`config.mk`:
```
export PLATFORM = ihp-sg13g2
export DESIGN_NAME = feedback_loop_decimator_flat
export DESIGN_NICKNAME = d
export VERILOG_FILES = /design/src/rtl/feedback_loop_decimator_if.sv /design/src/rtl/feedback_loop_decimator.sv /design/src/flat_wrapper.sv
export SDC_FILE = /design/constraint.sdc
export NUM_CORES = 1
export LEC_CHECK = 0
export BUFFER_PORTS_ARGS = -buffer_cell sg13g2_buf_2
export CAP_MARGIN = 20
export CORE_ASPECT_RATIO = 1.25
export CORE_MARGIN = 18
export CORE_UTILIZATION = 64
export DETAILED_ROUTE_END_ITERATION = 6
export PLACE_DENSITY = 0.88
export SYNTH_ARGS = -nofsm -noshare
export SYNTH_HDL_FRONTEND = slang
export SYNTH_SLANG_ARGS = --single-unit
```
`constraint.sdc`:
```
create_clock -name system1000 -period 2.7 [get_ports system1000]
set_input_delay 0.135 -clock system1000 [delete_from_list [all_inputs] [get_ports system1000]]
set_output_delay 0.135 -clock system1000 [all_outputs]
set_load 0.02 [all_outputs]
```
`src/rtl/feedback_loop_decimator_if.sv`:
```
// Stream/bus bundle for feedback_loop_decimator.
//   in_sample  : signed 8-bit sample from the feedback loop
//   in_valid   : in_sample valid this cycle (never back-pressured)
//   out_sum    : signed 12-bit group sum at the FIFO head (0 when empty)
//   out_mean   : signed 8-bit floor mean of out_sum (0 when empty)
//   out_valid  : FIFO non-empty, head presented
//   out_ready  : consumer takes the head when out_valid=1
//   level      : FIFO occupancy
//   overflow   : sticky "a result was dropped" flag
// The master modport is the decimator's view; the slave modport is the
// view of whatever surrounds it (sample source plus result consumer).
interface feedback_loop_decimator_if;
  logic signed [7:0]  in_sample;
  logic               in_valid;
  logic signed [11:0] out_sum;
  logic signed [7:0]  out_mean;
  logic               out_valid;
  logic               out_ready;
  logic [3:0]         level;
  logic               overflow;

  modport master (
    input  in_sample, in_valid, out_ready,
    output out_sum, out_mean, out_valid, level, overflow
  );

  modport slave (
    output in_sample, in_valid, out_ready,
    input  out_sum, out_mean, out_valid, level, overflow
  );
endinterface

```
`src/rtl/feedback_loop_decimator.sv`:
```
// feedback_loop_decimator
// Sums DECIM consecutive accepted signed samples and queues each sum in a
// small show-ahead FIFO drained by a valid/ready consumer. The head entry
// is presented both as the raw sum and as the floor mean (sum >>> LOG2_DECIM).
// Ports:
//   system1000      : clock, all state updates on the rising edge
//   system1000_rst  : synchronous active-high reset
//   bus             : feedback_loop_decimator_if.master (sample in, result out,
//                     level, sticky overflow)
module feedback_loop_decimator #(
  parameter int DECIM      = 4,
  parameter int LOG2_DECIM = 2,
  parameter int FIFO_DEPTH = 4
) (
  input logic                         system1000,
  input logic                         system1000_rst,
  feedback_loop_decimator_if.master   bus
);

  localparam int PTR_W = $clog2(FIFO_DEPTH);

  // Accumulator
  logic signed [11:0] acc_reg, acc_next;
  logic [3:0]         cnt_reg, cnt_next;
  logic signed [11:0] sample_ext;
  logic signed [11:0] result;
  logic               group_done;

  assign sample_ext = {{4{bus.in_sample[7]}}, bus.in_sample};
  assign result     = acc_reg + sample_ext;
  assign group_done = bus.in_valid && (cnt_reg == 4'(DECIM - 1));

  always_comb begin
    acc_next = acc_reg;
    cnt_next = cnt_reg;
    if (group_done) begin
      acc_next = '0;
      cnt_next = '0;
    end else if (bus.in_valid) begin
      acc_next = result;
      cnt_next = cnt_reg + 4'd1;
    end
  end

  always_ff @(posedge system1000) begin
    if (system1000_rst) begin
      acc_reg <= '0;
      cnt_reg <= '0;
    end else begin
      acc_reg <= acc_next;
      cnt_reg <= cnt_next;
    end
  end

  // Result FIFO
  logic signed [11:0] mem_reg [FIFO_DEPTH];
  logic [PTR_W-1:0]   wr_ptr_reg, rd_ptr_reg;
  logic [3:0]         level_reg, level_next;
  logic               overflow_reg;
  logic               not_empty, full, pop, write_en;
  logic signed [11:0] head;

  assign not_empty = (level_reg != 4'd0);
  assign full      = (level_reg == 4'(FIFO_DEPTH));
  assign pop       = not_empty && bus.out_ready;
  // A simultaneous pop frees the slot, so a push into a full FIFO still lands.
  assign write_en  = group_done && (!full || pop);

  always_comb begin
    level_next = level_reg;
    case ({write_en, pop})
      2'b10:   level_next = level_reg + 4'd1;
      2'b01:   level_next = level_reg - 4'd1;
      default: level_next = level_reg;
    endcase
  end

  // Storage is not reset; entries are only visible through level.
  always_ff @(posedge system1000) begin
    if (write_en) begin
      mem_reg[wr_ptr_reg] <= result;
    end
  end

  always_ff @(posedge system1000) begin
    if (system1000_rst) begin
      wr_ptr_reg   <= '0;
      rd_ptr_reg   <= '0;
      level_reg    <= '0;
      overflow_reg <= 1'b0;
    end else begin
      level_reg <= level_next;
      // Pointers are log2(FIFO_DEPTH) wide so they wrap naturally.
      if (write_en) wr_ptr_reg <= wr_ptr_reg + 1'b1;
      if (pop)      rd_ptr_reg <= rd_ptr_reg + 1'b1;
      if (group_done && full && !pop) overflow_reg <= 1'b1;
    end
  end

  // Show-ahead head; outputs forced to zero while empty.
  assign head          = mem_reg[rd_ptr_reg];
  assign bus.out_valid = not_empty;
  assign bus.out_sum   = not_empty ? head : 12'sd0;
  assign bus.out_mean  = not_empty ? 8'(head >>> LOG2_DECIM) : 8'sd0;
  assign bus.level     = level_reg;
  assign bus.overflow  = overflow_reg;

endmodule

```
`src/flat_wrapper.sv`:
```
// flat-port wrapper written by rule: the top's interface ports become plain ports
module feedback_loop_decimator_flat 
#(
  parameter int DECIM      = 4,
  parameter int LOG2_DECIM = 2,
  parameter int FIFO_DEPTH = 4
)
  (system1000, system1000_rst, bus_in_sample, bus_in_valid, bus_out_ready, bus_out_sum, bus_out_mean, bus_out_valid, bus_level, bus_overflow);
  feedback_loop_decimator_if bus_i ();
  input logic system1000;
  input logic system1000_rst;
  input wire logic [$bits(bus_i.in_sample)-1:0] bus_in_sample;
  input wire logic [$bits(bus_i.in_valid)-1:0] bus_in_valid;
  input wire logic [$bits(bus_i.out_ready)-1:0] bus_out_ready;
  output wire logic [$bits(bus_i.out_sum)-1:0] bus_out_sum;
  output wire logic [$bits(bus_i.out_mean)-1:0] bus_out_mean;
  output wire logic [$bits(bus_i.out_valid)-1:0] bus_out_valid;
  output wire logic [$bits(bus_i.level)-1:0] bus_level;
  output wire logic [$bits(bus_i.overflow)-1:0] bus_overflow;
  assign bus_i.in_sample = bus_in_sample;
  assign bus_i.in_valid = bus_in_valid;
  assign bus_i.out_ready = bus_out_ready;
  assign bus_out_sum = bus_i.out_sum;
  assign bus_out_mean = bus_i.out_mean;
  assign bus_out_valid = bus_i.out_valid;
  assign bus_level = bus_i.level;
  assign bus_overflow = bus_i.overflow;
  feedback_loop_decimator #(.DECIM(DECIM), .LOG2_DECIM(LOG2_DECIM), .FIFO_DEPTH(FIFO_DEPTH)) u_core (.system1000(system1000), .system1000_rst(system1000_rst), .bus(bus_i));
endmodule
```
`ihp-sg13g2_excerpts/config.mk`:
```
# Excerpt of ihp-sg13g2/config.mk
# The design's config.mk overrides what is set with ?=.
export DONT_USE_CELLS += \
sg13g2_lgcp_1 \
sg13g2_sighold \
sg13g2_slgcp_1 \
sg13g2_dfrbp_2
export IO_PLACER_V ?= Metal2
export IO_PLACER_H ?= Metal3
export CORE_MARGIN ?= 17.5
export PLACE_DENSITY ?= 0.65
export MIN_ROUTING_LAYER    ?= Metal2
export MAX_ROUTING_LAYER    ?= Metal5
```
`ihp-sg13g2_excerpts/tech.lef`:
```
# Excerpt of ihp-sg13g2/lef/sg13g2_tech.lef
LAYER Metal2
  TYPE ROUTING ;
  DIRECTION VERTICAL ;
  PITCH 0.48 ;
  WIDTH 0.20 ;
END Metal2
LAYER Metal3
  TYPE ROUTING ;
  DIRECTION HORIZONTAL ;
  PITCH 0.42 ;
  WIDTH 0.20 ;
END Metal3
LAYER Metal4
  TYPE ROUTING ;
  DIRECTION VERTICAL ;
  PITCH 0.48 ;
  WIDTH 0.20 ;
END Metal4
LAYER Metal5
  TYPE ROUTING ;
  DIRECTION HORIZONTAL ;
  PITCH 0.42 ;
  WIDTH 0.20 ;
END Metal5
# Excerpt of ihp-sg13g2/lef/sg13g2_stdcell.lef
SITE CoreSite
  CLASS CORE ;
  SIZE 0.48 BY 3.78 ;
END CoreSite
```
`ihp-sg13g2_excerpts/setRC.tcl`:
```
# Excerpt of ihp-sg13g2/setRC.tcl
# kohm/um and pF/um, for estimates until the routed wires are extracted.
set_layer_rc -layer Metal2 -resistance 2.53519E-03 -capacitance 1.69121E-04
set_layer_rc -layer Metal3 -resistance 1.54329E-03 -capacitance 1.82832E-04
set_layer_rc -layer Metal4 -resistance 6.31424E-04 -capacitance 1.66454E-04
set_layer_rc -layer Metal5 -resistance 6.84051E-04 -capacitance 8.57431E-05
set_wire_rc -signal -resistance 2.07259E-03 -capacitance 1.73072E-04
set_wire_rc -clock -resistance 2.48603E-03 -capacitance 1.44812E-04
```
`ihp-sg13g2_excerpts/cells.lib`:
```
/* Excerpt of the cell library that the flow read, with its values unchanged. It holds, for a
   selection of cell families, the type with the most instances after synthesis of run 1. It also
   covers part of the worst setup path after synthesis of run 1. Some of that path's arcs have their
   delay table, with only the index points near the path's slews and loads. Where several tables fit
   an arc's edges, the slowest sets its delay; tables that set no delay on this path are left out.
   The other tables are samples, cut to their first index points. Everything else is left out. */
/* ihp-sg13g2/lib/sg13g2_stdcell_typ_1p20V_25C.lib */
library (sg13g2_stdcell_typ_1p20V_25C) {
  delay_model : table_lookup;
  capacitive_load_unit (1,pf);
  leakage_power_unit : "1pW";
  time_unit : "1ns";
  voltage_unit : "1V";
  nom_temperature : 25;
  nom_voltage : 1.2;
  operating_conditions (sg13g2_stdcell_typ_1p20V_25C) {
    process : 1;
    temperature : 25;
    voltage : 1.2;
  }
  power_lut_template (POWER_7x7ds1) {
    variable_1 : input_transition_time;
    variable_2 : total_output_net_capacitance;
  }
  lu_table_template (TIMING_DELAY_7x7ds1) {
    variable_1 : input_net_transition;
    variable_2 : total_output_net_capacitance;
  }
  power_lut_template (passive_POWER_7x1ds1) {
    variable_1 : input_transition_time;
  }
  cell (sg13g2_buf_1) {
    area : 7.2576;
    cell_leakage_power : 110.317;
    pin (X) {
      direction : "output";
      function : "A";
      max_capacitance : 0.3;
      timing () {
        related_pin : "A";
        timing_sense : positive_unate;
        timing_type : combinational;
        cell_rise (TIMING_DELAY_7x7ds1) {
          index_1 ("0.0186, 0.0966, 0.174, 0.3294");
          index_2 ("0.001, 0.0234, 0.039, 0.0648, 0.108");
          values ( \
            "0.0497009, 0.115315, 0.158891, 0.230819, 0.350969", \
            "0.0829743, 0.149228, 0.192875, 0.26469, 0.385024", \
            "0.103788, 0.170779, 0.214343, 0.286279, 0.406452", \
            "0.132908, 0.202704, 0.246186, 0.317797, 0.437829" \
          );
        }
      }
    }
    pin (A) {
      direction : "input";
      capacitance : 0.00226339;
      rise_capacitance : 0.00229273;
      fall_capacitance : 0.00223405;
    }
  }
  cell (sg13g2_dfrbpq_1) {
    area : 48.9888;
    cell_leakage_power : 510.516;
    pin (Q) {
      direction : "output";
      function : "IQ";
      max_capacitance : 0.3;
      timing () {
        related_pin : "CLK";
        timing_sense : non_unate;
        timing_type : rising_edge;
        cell_rise (TIMING_DELAY_7x7ds1) {
          index_1 ("0.0186, 0.0966");
          index_2 ("0.001, 0.0234, 0.039");
          values ( \
            "0.156312, 0.221556, 0.264872", \
            "0.193883, 0.259702, 0.303134" \
          );
        }
      }
    }
    pin (CLK) {
      direction : "input";
      capacitance : 0.00276968;
      rise_capacitance : 0.00296935;
      fall_capacitance : 0.00253673;
      internal_power () {
        rise_power (passive_POWER_7x1ds1) {
          index_1 ("0.0186, 0.0966, 0.174");
          values ( \
            "0.0110468, 0.0106605, 0.0106869" \
          );
        }
      }
    }
    pin (D) {
      direction : "input";
      capacitance : 0.00141962;
      rise_capacitance : 0.00140953;
      fall_capacitance : 0.00142972;
    }
    pin (RESET_B) {
      direction : "input";
      capacitance : 0.00508666;
      rise_capacitance : 0.00509659;
      fall_capacitance : 0.00507838;
    }
    ff (IQ,IQN) {
      clear : "RESET_B'";
      clocked_on : "CLK";
      next_state : "D";
    }
  }
  cell (sg13g2_mux4_1) {
    area : 38.1024;
    pin (X) {
      direction : "output";
      function : "(A0*(!S0*!S1))+(A1*(S0*!S1))+(A2*(!S0*S1))+(A3*(S0*S1))";
      max_capacitance : 0.3;
      timing () {
        related_pin : "S0";
        timing_sense : positive_unate;
        timing_type : combinational;
        when : "(!A2 * A3 * S1)";
        cell_rise (TIMING_DELAY_7x7ds1) {
          index_1 ("0.3294, 0.6408, 1.263");
          index_2 ("0.001, 0.0234, 0.039");
          values ( \
            "0.230923, 0.317411, 0.362997", \
            "0.294302, 0.388551, 0.435374", \
            "0.379656, 0.490892, 0.539744" \
          );
        }
      }
    }
    pin (A0) {
      direction : "input";
      capacitance : 0.0027824;
      rise_capacitance : 0.00282588;
      fall_capacitance : 0.00273892;
    }
    pin (A1) {
      direction : "input";
      capacitance : 0.00275974;
      rise_capacitance : 0.00280055;
      fall_capacitance : 0.00271894;
    }
    pin (A2) {
      direction : "input";
      capacitance : 0.00278105;
      rise_capacitance : 0.0028228;
      fall_capacitance : 0.0027393;
    }
    pin (A3) {
      direction : "input";
      capacitance : 0.00284281;
      rise_capacitance : 0.00288339;
      fall_capacitance : 0.00280222;
    }
    pin (S0) {
      direction : "input";
      capacitance : 0.00824878;
      rise_capacitance : 0.00983066;
      fall_capacitance : 0.0066669;
    }
    pin (S1) {
      direction : "input";
      capacitance : 0.00501805;
      rise_capacitance : 0.0050733;
      fall_capacitance : 0.0049628;
    }
  }
  cell (sg13g2_nand2_1) {
    area : 7.2576;
    cell_leakage_power : 81.2456;
    pin (Y) {
      direction : "output";
      function : "!(A*B)";
      max_capacitance : 0.3;
    }
    pin (A) {
      direction : "input";
      capacitance : 0.00288593;
      rise_capacitance : 0.00292764;
      fall_capacitance : 0.00284422;
    }
    pin (B) {
      direction : "input";
      capacitance : 0.00297812;
      rise_capacitance : 0.00309603;
      fall_capacitance : 0.0028602;
    }
  }
  cell (sg13g2_nor2_1) {
    area : 7.2576;
    cell_leakage_power : 82.9235;
    pin (Y) {
      direction : "output";
      function : "!(A+B)";
      max_capacitance : 0.3;
    }
    pin (A) {
      direction : "input";
      capacitance : 0.00304068;
      rise_capacitance : 0.00301218;
      fall_capacitance : 0.00306918;
    }
    pin (B) {
      direction : "input";
      capacitance : 0.00291906;
      rise_capacitance : 0.00299277;
      fall_capacitance : 0.00284534;
    }
  }
  cell (sg13g2_nor2b_1) {
    area : 9.072;
    pin (Y) {
      direction : "output";
      function : "!(A+!B_N)";
      max_capacitance : 0.3;
      timing () {
        related_pin : "B_N";
        timing_sense : positive_unate;
        timing_type : combinational;
        cell_rise (TIMING_DELAY_7x7ds1) {
          index_1 ("0.0186, 0.0966");
          index_2 ("0.001, 0.0234, 0.039");
          values ( \
            "0.0718906, 0.203199, 0.292994", \
            "0.105429, 0.236985, 0.327056" \
          );
        }
      }
    }
    pin (A) {
      direction : "input";
      capacitance : 0.00292348;
      rise_capacitance : 0.00299738;
      fall_capacitance : 0.00284958;
    }
    pin (B_N) {
      direction : "input";
      capacitance : 0.00226593;
      rise_capacitance : 0.00229613;
      fall_capacitance : 0.00223574;
    }
  }
  cell (sg13g2_o21ai_1) {
    area : 9.072;
    cell_leakage_power : 126.64;
    pin (Y) {
      direction : "output";
      function : "!((A1+A2)*B1)";
      max_capacitance : 0.3;
      internal_power () {
        related_pin : "B1";
        rise_power (POWER_7x7ds1) {
          index_1 ("0.0186, 0.0966, 0.174");
          index_2 ("0.001, 0.0234, 0.039");
          values ( \
            "0.00172614, 0.00224959, 0.00224182", \
            "0.00156982, 0.00200902, 0.00204874", \
            "0.00172095, 0.00186158, 0.00200056" \
          );
        }
      }
    }
    pin (A1) {
      direction : "input";
      capacitance : 0.00337155;
      rise_capacitance : 0.00346418;
      fall_capacitance : 0.00327892;
    }
    pin (A2) {
      direction : "input";
      capacitance : 0.0033406;
      rise_capacitance : 0.00352754;
      fall_capacitance : 0.00315366;
    }
    pin (B1) {
      direction : "input";
      capacitance : 0.00320963;
      rise_capacitance : 0.00329962;
      fall_capacitance : 0.00311964;
    }
  }
}
```
== Use of the excerpt's cells after synthesis of run 1 ==
{| class="wikitable"
|+ Cells by type
! cell type !! count !! area of all instances (µm²)
|-
| dfrbpq_1 || 75 || 3,674.2
|-
| nand2_1 || 60 || 435.5
|-
| o21ai_1 || 55 || 499.0
|-
| buf_1 || 35 || 254.0
|-
| nor2_1 || 28 || 203.2
|-
| nor2b_1 || 15 || 136.1
|-
| mux4_1 || 12 || 457.2
|-
| types not in the excerpt (26) || 139 || 1,667.3
|-
| total || 419 || 7,326.4
|}

== Worst setup path after synthesis of run 1, arc by arc ==
OpenSTA, ideal clock, no wires.

* Path type: reg2out
* Launch clock arrival: 0.0000 ns

{| class="wikitable"
|+ Arcs
! cell type !! pins !! edges !! input transition (ns) !! load (pF) !! arc delay (ns)
|-
| dfrbpq_1 || CLK to Q || rise to rise || 0.0000 || 0.0023 || 0.1511
|-
| buf_1 || A to X || rise to rise || 0.0221 || 0.0220 || 0.1126
|-
| buf_1 || A to X || rise to rise || 0.0979 || 0.0983 || 0.3584
|-
| mux4_1 || S0 to X || rise to rise || 0.4060 || 0.0023 || 0.2516
|-
| nor2b_1 || B_N to Y || rise to rise || 0.0418 || 0.0223 || 0.2068
|-
| buf_1 || A to X || rise to rise || 0.2017 || 0.0200 || 0.1662
|}

* Arrival: 1.2468 ns
* Required time: 2.5650 ns
* Path slack: 1.3182 ns

==> impl_metrics.csv, run 1 <==
group,metric,value,unit
status,outcome,"finished with violations",
status,failed_checks,"fanout limit",
grt,grt_pass1_wl,19500,um
clocking,clk_pin_slew,30,ps
floorplan,rows,31,
yosys,synth_common_cells,"dfrbpq_1 (75), nand2_1 (60), o21ai_1 (55), buf_1 (35), nor2_1 (28)",
floorplan,die_x,131.7,um
clocking,cts_tree,"done",
route,drcViolationCount,0,
setup_path,cp.required,2890,ps
grt,antenna_found_initial,0,
sta,worstMarginPinSlew,591.2,ps
clocking,root_buffer,"buf_4",
yosys,synth_cells,419,
route,vias,3042,
final_layout,nFillCells,462,
grt,grt_util_all_layers,8.483,%
yosys,ys_warn_count,1,
clocking,ctsResizeCount,0,
sta,setup_viol,0,
sta,max-slew-margin-rel,76.42,%
yosys,synthTopCellsByArea,"dfrbpq_1 (50%), o21ai_1 (6.8%), mux4_1 (6.2%)",
sta,drv_fanout,1,
setup_path,crit_path_end_kind,"register",
sta,max_freq,576.4,MHz
final_layout,drive_gt1_share,11.38,%
floorplan,initial_utilization,65.79,%
grt,gr-total-overflow,0,
hold_path,holdCritPathClass,"in -> reg",
setup_path,path_cells,"nand3_1 > or3_1 > nor2_1 > nand3_1 > buf_1 > buf_1 > o21ai_1",
sta,hold_viol,0,
setup_path,cpPeakStageDelay,320,ps
route,drt_iter0_drc,160,
floorplan,taps,0,
setup_path,worst-setup-path-type,"reg -> reg",
final_layout,largest_register_ffs,48,
floorplan,dieHeight,155.6,um
final_layout,fin_util,76.21,%
yosys,synth.distinct_cells,33,
setup_path,arrival,1930,ps
final_layout,antenna_cells,0,
place,dp_hpwl,9152,um
setup_path,worstPathMaxFanout,8,
route,ant_nets,0,
sta,fin_skew,3.976,ps
clocking,clk_latency,330,ps
yosys,syn-cell-area,7327,sq um
grt,grt_max_degree,17,
place,gp_congestion,0.4748,
yosys,synth.most_common_cell,"dfrbpq_1",
yosys,synth-main-ff-cell,"dfrbpq_1",
final_layout,fin_nets,545,
yosys,avgSynthCellArea,17.49,sq um
sta,rsz0062_at_grt,"false",
yosys,seq_area_frac_synth,50.15,%
pwr,p_leak,217.1,nW
clocking,htree_levels,4,
route,viasPerCell,5.675,
floorplan,io_pins,38,
floorplan,coreArea,11140,sq um
route,drt_wl_total,11660,um
clocking,clkSinkCount,75,
grt,grt_pass1_vias,3157,
route,wl_per_cell,21.76,um
clocking,cts.path.max_buffers,2,
flow_run,maxCapViolations,0,
pwr,irDropWorstVdd,2.514,mV
clocking,cts_setup_buffers,0,
place,numPortBuffers,37,
route,first_pass_iters,4,
setup_path,crit_path_start_kind,"register",
clocking,cts_buffers,17,
floorplan,dieArea,20500,sq um
pwr,p_per_area,353.3,nW/um^2
setup_path,critPathSlowestCell,"nand3_1",
sta,timing.final.crit_period,1735,ps
yosys,ys_seq_elements,75,
yosys,synth_top_area_share,50.15,%
sta,slew_viol_final,0,
final_layout,area_delta_synth_final,15.85,%
yosys,synth_top_area_cell,"dfrbpq_1",
sta,final.setup.tns,0,ps
sta,post-route-period-util,64.26,%
==> logic make-up after synthesis <==
| kind of cell | Yosys count | synth area share [%] |
|---|---|---|
| xor gates and xnor gates | 29 | 5.746 |
| DFF | 75 | 50.15 |
| buffers and inverters | 46 | 4.730 |
| other | 1 | 0.09906 |
| and+or+nand+nor | 158 | 18.28 |
| muxes | 28 | 10.28 |
| AOI/OAI and AO/OA | 82 | 10.72 |
==> cells in the final DEF, fill, tap and decap left out, types with 15 or more instances in the layout <==
master | netlist | layout
dfrbpq_1 | 75 | 75
tiehi | 1 | 75
nor2_1 | 28 | 28
nor2b_1 | 15 | 15
a21oi_1 | 16 | 16
buf_2 | 4 | 37
o21ai_1 | 55 | 55
nand2_1 | 60 | 60
xnor2_1 | 16 | 16
buf_1 | 35 | 23
buf_8 | 1 | 16
==> routing by layer <==
metal / wire length [um] / GRT usage [%] / vias up
Metal5: 0 / 0 / -
Metal4: 262 / 0.07049 / 0
Metal3: 4665 / 11.92 / 59
Metal2: 6737 / 23.59 / 1338
Metal1: - / - / 1645
==> final timing paths <==
check,from,to,slack [ps],cells after the start
max,u_core.cnt_reg[0],u_core.mem_reg[3][2],970,7
min,bus_in_valid,u_core.cnt_reg[0],40,3
max reg2reg,u_core.cnt_reg[0],u_core.mem_reg[3][2],970,7
min reg2reg,u_core.mem_reg[1][4],u_core.mem_reg[1][4],280,2
==> power by group <==
group          switching [W]  internal [W]
logic               0.000258      0.000291
clock network       0.000287      0.000452
registers          0.0000623       0.00165
==> worst max-delay path, delay by kind of cell, from the launching register on <==
kind                   cells  cell delay (ps)
buffers and inverters      2              370
and+or+nand+nor            4              890
DFF                        1              210
AOI/OAI and AO/OA          1              130
==> final cells by class <==
cell class / count / area [sq um] / share of cell area (%)
Clock buffer: 17 / 391.9 / 4.617
Clock inverter: 5 / 27.22 / 0.3206
Inverter: 6 / 32.66 / 0.3848
Multi-Input combinational cell: 297 / 3299 / 38.86
Sequential cell: 75 / 3674 / 43.29
Tie cell: 75 / 544.3 / 6.413
Timing Repair Buffer: 61 / 518.9 / 6.114
==> per-stage QoR <==
stage	setup WS (ps)	instances	area, sq um	hold WS [ps]	total power (W)
2_1_floorplan	1318	493	7864	262.2	0.002152
3_3_place_gp	1032	513	8052	271.1	0.002260
3_5_place_dp	963.7	513	8052	276.4	0.002277
4_1_cts	932.7	536	8488	21.95	0.003015
5_1_grt	712.4	536	8488	15.71	0.003124
6_report	965.0	536	8488	35.83	0.002999
==> repair_timing <==
action / CTS / global route
hold endpoints to repair: 2 / 0
hold buffers: 1 / 0
endpoints found under the setup margin: 0 / 0
(Power assumes the default switching activity.)
==> run 2: changes to the inputs <==
--- a/config.mk
+++ b/config.mk
@@ -5,13 +5,14 @@
 export SDC_FILE = /design/constraint.sdc
 export NUM_CORES = 1
 export LEC_CHECK = 0
+export ABC_AREA = 1
 export BUFFER_PORTS_ARGS = -buffer_cell sg13g2_buf_2
 export CAP_MARGIN = 20
 export CORE_ASPECT_RATIO = 1.25
 export CORE_MARGIN = 18
-export CORE_UTILIZATION = 64
+export CORE_UTILIZATION = 53
 export DETAILED_ROUTE_END_ITERATION = 6
-export PLACE_DENSITY = 0.88
+export PLACE_DENSITY = 0.77
 export SYNTH_ARGS = -nofsm -noshare
 export SYNTH_HDL_FRONTEND = slang
 export SYNTH_SLANG_ARGS = --single-unit
==> constraint.sdc (replaced) <==
create_clock -name system1000 -period 1.5 [get_ports system1000]
set_input_delay 0.075 -clock system1000 [delete_from_list [all_inputs] [get_ports system1000]]
set_output_delay 0.075 -clock system1000 [all_outputs]
set_load 0.02 [all_outputs]
==> run 2 against run 1 <==
The flow still finishes with violations (fanout limit). Critical endpoint is now u_core.mem_reg[1][11]. Register-to-register slack lost 910 ps. Non-clock buffer count up 24. Maximum frequency increased by 20%. Synthesized cell count is 9.5% higher. Sequential power increased by 84%. Wire length is 6.3% higher. Clock power increased by 81%.
==> impl_metrics.csv, run 2 <==
group,metric,value,unit
yosys,synth_top_area_cell,"dfrbpq_1",
route,ant_nets,0,
clocking,clkSinkCount,75,
place,dp_hpwl,9345,um
pwr,p_leak,309.6,nW
route,wl_per_cell,20.32,um
floorplan,taps,0,
setup_path,crit_path_start_kind,"register",
clocking,clk_pin_slew,30,ps
clocking,cts_buffers,17,
final_layout,nFillCells,670,
place,numPortBuffers,37,
final_layout,layout_commonest_cell,"a21oi_1",
grt,grt_max_degree,17,
pwr,p_per_area,719.5,nW/um^2
route,wl_metal3,5111,um
yosys,seq_area_frac_synth,52.08,%
floorplan,dieHeight,165.0,um
setup_path,crit_path_end_kind,"register",
final_layout,fin_nets,619,
setup_path,worstPathMaxFanout,5,
grt,grt_pass1_wl,19870,um
route,drt_iter0_drc,147,
yosys,syn-cell-area,7054,sq um
route,wl_metal4,527,um
setup_path,cp_top_family,"simple AND/OR/NAND/NOR gates",
sta,fin_skew,3.216,ps
grt,grt_pass1_vias,3313,
final_layout,drive_gt1_share,16.72,%
sta,max_freq,694.1,MHz
floorplan,coreArea,12810,sq um
yosys,synth-main-ff-cell,"dfrbpq_1",
route,vias,3307,
final_layout,fin_util,66.65,%
clocking,clk_latency,330,ps
final_layout,final_cell_mix,"a21oi_1 (79), tiehi (75), dfrbpq_1 (72)",
setup_path,cp.required,1710,ps
yosys,synthTopCellsByArea,"dfrbpq_1 (52%), a21oi_1 (11%), nor2_1 (5.9%)",
sta,post-route-period-util,96.05,%
route,metal2Wirelength,6756,um
final_layout,area_delta_synth_final,21.06,%
final_layout,antenna_cells,0,
status,failed_checks,"fanout limit",
route,viasPerCell,5.421,
flow_run,maxCapViolations,0,
grt,grt.busiest_layer,"Metal2",
grt,grt.metal2_usage,20.32,%
grt,gr-usage-metal3,11.67,%
setup_path,path_cells,"nand2_2 > o21ai_1 > nand2_1 > nand2_2 > nand2_2 > nand3_1 > nand3_1 > nand2_1 > nand3_1 > nand2_2 > nand3_1 > nand2_1 > nand2_2 > nand2_2 > a21oi_2",
grt,gr-total-overflow,0,
yosys,synth_top_area_share,52.08,%
clocking,htree_levels,4,
setup_path,arrival,1650,ps
floorplan,initial_utilization,55.06,%
final_layout,largest_register_ffs,48,
clocking,root_buffer,"buf_4",
sta,hold_viol,0,
place,gp_congestion,0.4726,
sta,drv_fanout,1,
setup_path,path_common_cell,"nand2_2",
pwr,power.total,0.006145,W
yosys,synth_cells,459,
clocking,cts.path.max_buffers,2,
yosys,synth.distinct_cells,30,
setup_path,cpPeakStageDelay,200,ps
grt,antenna_found_initial,0,
grt,use_metal4,0,%
grt,grt_util_all_layers,7.694,%
floorplan,rows,33,
sta,setup_viol,0,
floorplan,io_pins,38,
yosys,ys_seq_elements,75,
sta,worstMarginPinSlew,394.2,ps
floorplan,dieArea,22960,sq um
sta,slew_viol_final,0,
yosys,ys_warn_count,1,
route,drcViolationCount,0,
sta,timing.final.crit_period,1441,ps
setup_path,cp_num_buf_inv,0,
route,drt_wl_total,12390,um
sta,rsz0062_at_grt,"true",
yosys,synth.most_common_cell,"a21oi_1",
clocking,cts_tree,"done",
route,first_pass_iters,4,
floorplan,die_x,139.2,um
yosys,avgSynthCellArea,15.37,sq um
yosys,synth_common_cells,"a21oi_1 (86), dfrbpq_1 (75), nor2_1 (57), o21ai_1 (40), inv_1 (37)",
hold_path,holdCritPathClass,"in -> reg",
sta,max-slew-margin-rel,84.28,%
setup_path,worst-setup-path-type,"reg -> reg",
setup_path,critPathSlowestCell,"dfrbpq_2",
pwr,irDropWorstVdd,7.214,mV
status,outcome,"finished with violations",
==> run 2: timing repair <==
action                                  CTS  global route
endpoints found under the hold margin    11             0
setup buffers                             1            12
hold buffers                              3             0
endpoints found under the setup margin   20            48
pin swaps                                 1             8
resized for setup                         1            18
==> run 2: worst reg2reg max path, stage delays in order, from the launching register on <==
cell	delay [ps]
dfrbpq_2	200
nand2_2	60
o21ai_1	120
nand2_1	80
nand2_2	60
nand2_2	50
nand3_1	50
nand3_1	110
nand2_1	80
nand3_1	90
nand2_2	50
nand3_1	90
nand2_1	70
nand2_2	60
nand2_2	90
a21oi_2	70
==> run 2: logic make-up after synthesis <==
family	count (synthesis)	share of synthesized area, %
AOI/OAI and AO/OA	128	16.59
xor gates and xnor gates	21	4.321
buffers and inverters	68	6.867
DFF	75	52.08
muxes	1	0.2572
other	1	0.1029
and+or+nand+nor	165	19.78
==> run 2: area by class of cell <==
cell class                      instances  area (sq um)  share of cell area, %
Clock buffer                           17         391.9                  4.589
Timing Repair Buffer                   85         754.8                  8.838
Inverter                               38         208.7                  2.443
Multi-Input combinational cell        315          2934                  34.35
Tie cell                               75         544.3                  6.373
Clock inverter                          5         27.22                 0.3187
Sequential cell                        75          3680                  43.08
==> run 2: worst paths after layout <==
path | cells past startpoint | to | startpoint | slack [ps]
worst max-delay path | 15 | u_core.mem_reg[1][11] | u_core.acc_reg[0] | 60
worst min-delay path | 4 | u_core.mem_reg[1][0] | bus_in_sample[0] | 100
worst max register to register | 15 | u_core.mem_reg[1][11] | u_core.acc_reg[0] | 60
worst min register to register | 2 | u_core.bus.overflow | u_core.bus.overflow | 290
==> run 2: per-stage QoR <==
step           hold slack (ps)  worst slack [ps]  cells  instance area (sq um)  setup TNS, ps
3_5_place_dp             263.9             31.65    572                   7907              0
2_1_floorplan            242.8             109.2    533                   7591              0
6_report                 97.25             59.30    610                   8540              0
3_3_place_gp             262.9             102.5    572                   7907              0
4_1_cts                  78.07             26.26    598                   8386              0
5_1_grt                  95.12            -63.61    610                   8540         -529.9
==> run 2: routing by layer <==
layer | vias to the layer above | part of all wire, %
Metal1 | 1777 | -
Metal2 | 1446 | 55
Metal3 | 84 | 41
Metal4 | 0 | 4.3
Metal5 | - | 0
==> run 2: power breakdown <==
group	internal [W]	total (W)	switching [W]
sequential	0.00303	0.00314	0.000110
clock	0.000813	0.00134	0.000530
combinational	0.000624	0.00167	0.00104
total	0.00446	0.00615	0.00168
==> run 3: changes to the inputs <==
--- a/config.mk
+++ b/config.mk
@@ -12,7 +12,7 @@
 export CORE_MARGIN = 18
 export CORE_UTILIZATION = 53
 export DETAILED_ROUTE_END_ITERATION = 6
-export PLACE_DENSITY = 0.77
+export PLACE_DENSITY = 0.8
 export SYNTH_ARGS = -nofsm -noshare
 export SYNTH_HDL_FRONTEND = slang
 export SYNTH_SLANG_ARGS = --single-unit
==> run 3 against run 2 <==
The flow finishes with violations (fanout limit, setup timing). Die area unchanged. Clock power about the same. Maximum frequency decreased by 6.7%. Worst setup slack got worse by 100 ps. Power increased by 0.35%. Utilization decreased by 0.099 points. Sequential power about the same. Critical endpoint is now u_core.mem_reg[2][11]. Highest routed layer unchanged.
==> impl_metrics.csv, run 3 (synthesis gave the netlist of run 2 again) <==
group,metric,value,unit
status,outcome,"finished with violations",
status,failed_checks,"fanout limit, setup timing",
floorplan,initial_utilization,55.06,%
final_layout,final_cell_mix,"a21oi_1 (82), tiehi (75), dfrbpq_1 (72)",
setup_path,crit_path_end,"u_core.mem_reg[2][11]",
place,placed_cell_area,7887,sq um
final_layout,area_delta_synth_final,20.88,%
sta,setup_viol,5,
route,wl_per_cell,20.55,um
route,drt_wl_total,12520,um
final_layout,stdcell_area,8528,sq um
route,drt_iter0_drc,172,
floorplan,dieHeight,165.0,um
clocking,htree_levels,4,
pwr,p_leak,317.4,nW
floorplan,rows,33,
floorplan,coreArea,12810,sq um
floorplan,io_pins,38,
setup_path,worst-setup-path-type,"reg -> reg",
final_layout,largest_register_ffs,48,
grt,grt_pass1_vias,3302,
grt,grt_pass1_wl,19920,um
pwr,power_frac_comb,27.2,%
place,numPortBuffers,37,
setup_path,cp.required,1700,ps
route,vias,3331,
clocking,root_buffer,"buf_4",
sta,worstMarginPinSlew,289.6,ps
pwr,p_per_area,723.2,nW/um^2
final_layout,drive_gt1_share,16.09,%
sta,setup_slack,-44.40,ps
pwr,p_sw_share,27.41,%
setup_path,r2r-end,"u_core.mem_reg[2][11]",
grt,antenna_found_initial,0,
route,drcViolationCount,0,
place,gp_congestion,0.4687,
sta,rsz0062_at_grt,"true",
setup_path,rrSetupSlack,-40,ps
grt,grt_max_degree,17,
setup_path,crit_path_end_kind,"register",
clocking,clk_latency,340,ps
grt,gr-total-overflow,0,
pwr,intPower,0.004476,W
sta,drv_fanout,1,
clocking,cts_tree,"done",
place,post-place-ws,-0.5413,ps
final_layout,nFillCells,632,
sta,max-slew-margin-rel,88.45,%
grt,grt_util_all_layers,7.716,%
setup_path,critPathSlowestCell,"dfrbpq_2",
hold_path,holdCritPathClass,"in -> reg",
setup_path,arrival,1750,ps
final_layout,layout_commonest_cell,"a21oi_1",
final_layout,antenna_cells,0,
sta,hold_viol,0,
setup_path,worstPathMaxFanout,5,
route,viasPerCell,5.470,
hold_path,hold_start,"bus_in_sample[0]",
sta,slew_viol_final,0,
setup_path,cp-startpoint,"u_core.acc_reg[0]",
pwr,power_frac_clock,21.9,%
sta,max_freq,647.5,MHz
clocking,cts.path.max_buffers,2,
floorplan,dieArea,22960,sq um
route,first_pass_iters,4,
floorplan,taps,0,
sta,post-route-period-util,103.0,%
final_layout,fin_util,66.55,%
flow_run,maxCapViolations,0,
setup_path,cp_top_family,"simple AND/OR/NAND/NOR gates",
setup_path,path_depth,14,
setup_path,cpPeakStageDelay,200,ps
floorplan,die_x,139.2,um
clocking,clk_pin_slew,30,ps
clocking,cts_buffers,17,
pwr,p_seq_share,50.9,%
route,wl_metal4,398,um
setup_path,rr_worst_depth,14,
setup_path,r2r_start,"u_core.acc_reg[0]",
setup_path,crit_path_start_kind,"register",
route,ant_nets,0,
sta,timing.final.crit_period,1544,ps
place,dp_hpwl,9316,um
final_layout,fin_nets,618,
pwr,netSwitchingPower,0.001691,W
sta,whs,101.1,ps
setup_path,path_cells,"nand2_2 > o21ai_1 > nand2_1 > nand2_2 > nand2_2 > nand3_1 > nand3_1 > nand2_1 > nand3_1 > nand2_2 > nand3_1 > nand3_1 > nand2_2 > a21oi_1",
setup_path,cp_num_buf_inv,0,
route,metal2Wirelength,7001,um
pwr,irDropWorstVdd,7.166,mV
clocking,clkSinkCount,75,
route,wl_metal3,5115,um
sta,fin_skew,6.837,ps
run 3: changes by cell type in the layout (fill, tap and decap cells not counted), sizes merged:
cell | before | now
buf | 99 | 98
run 3: worst reg2reg max path: stages (launching register included):
cell and delay [ps]:
dfrbpq_2 200, nand2_2 60, o21ai_1 150, nand2_1 100
nand2_2 50, nand2_2 50, nand3_1 50, nand3_1 150
nand2_1 80, nand3_1 100, nand2_2 60, nand3_1 90
nand3_1 70, nand2_2 110, a21oi_1 100
run 3: power groups by stage:
stage	registers (W)	logic, W	clock network [W]
final	0.00314	0.00168	0.00135
after global routing	0.00316	0.00185	0.00145
after CTS	0.00313	0.00161	0.00137
after detailed placement	0.00316	0.00158	0
after global placement	0.00315	0.00155	0
after floorplan	0.00314	0.00108	0
run 3: per-stage QoR:
step           power, W  TNS, ps  cells
6_report       0.006167   -93.36    609
5_1_grt        0.006455    -1471    609
4_1_cts        0.006105        0    597
3_5_place_dp   0.004743  -0.5413    571
3_3_place_gp   0.004695        0    571
2_1_floorplan  0.004218        0    533
run 3: timing repair:
item / 4_1_cts / 5_1_grt
setup endpoints to repair: 16 / 54
resized for setup: 1 / 11
endpoints found under the hold margin: 7 / 0
hold buffers: 3 / 0
pin swaps: 1 / 10
setup buffers: 1 / 12
run 3: worst min-delay path by stage:
| stage | endpoint | slack (ps) | cells after the start |
|---|---|---|---|
| 2_1_floorplan | u_core.bus.overflow | 240 | 3 |
| 3_3_place_gp | u_core.bus.level[3] | 230 | 2 |
| 3_5_place_dp | u_core.bus.level[3] | 230 | 2 |
| 4_1_cts | u_core.mem_reg[2][0] | 90 | 4 |
| 5_1_grt | u_core.mem_reg[2][0] | 110 | 4 |
| 6_report | u_core.mem_reg[1][0] | 100 | 4 |
run 3: cell type report:
| cell class | count | area [sq um] | area share, % |
|---|---|---|---|
| tie | 75 | 544.3 | 6.383 |
| inverter | 38 | 208.7 | 2.447 |
| clock inverter | 5 | 27.22 | 0.3191 |
| timing repair buffer | 84 | 762.0 | 8.936 |
| sequential | 75 | 3680 | 43.15 |
| clock buffer | 17 | 391.9 | 4.596 |
| multi-input combinational | 315 | 2914 | 34.17 |
run 3: metal layers:
metal	vias to the layer above	share of wire (%)	track usage [%]
Metal4	0	3.2	0
Metal5	-	0	0
Metal1	1778	-	-
Metal2	1489	56	21.37
Metal3	64	41	10.98
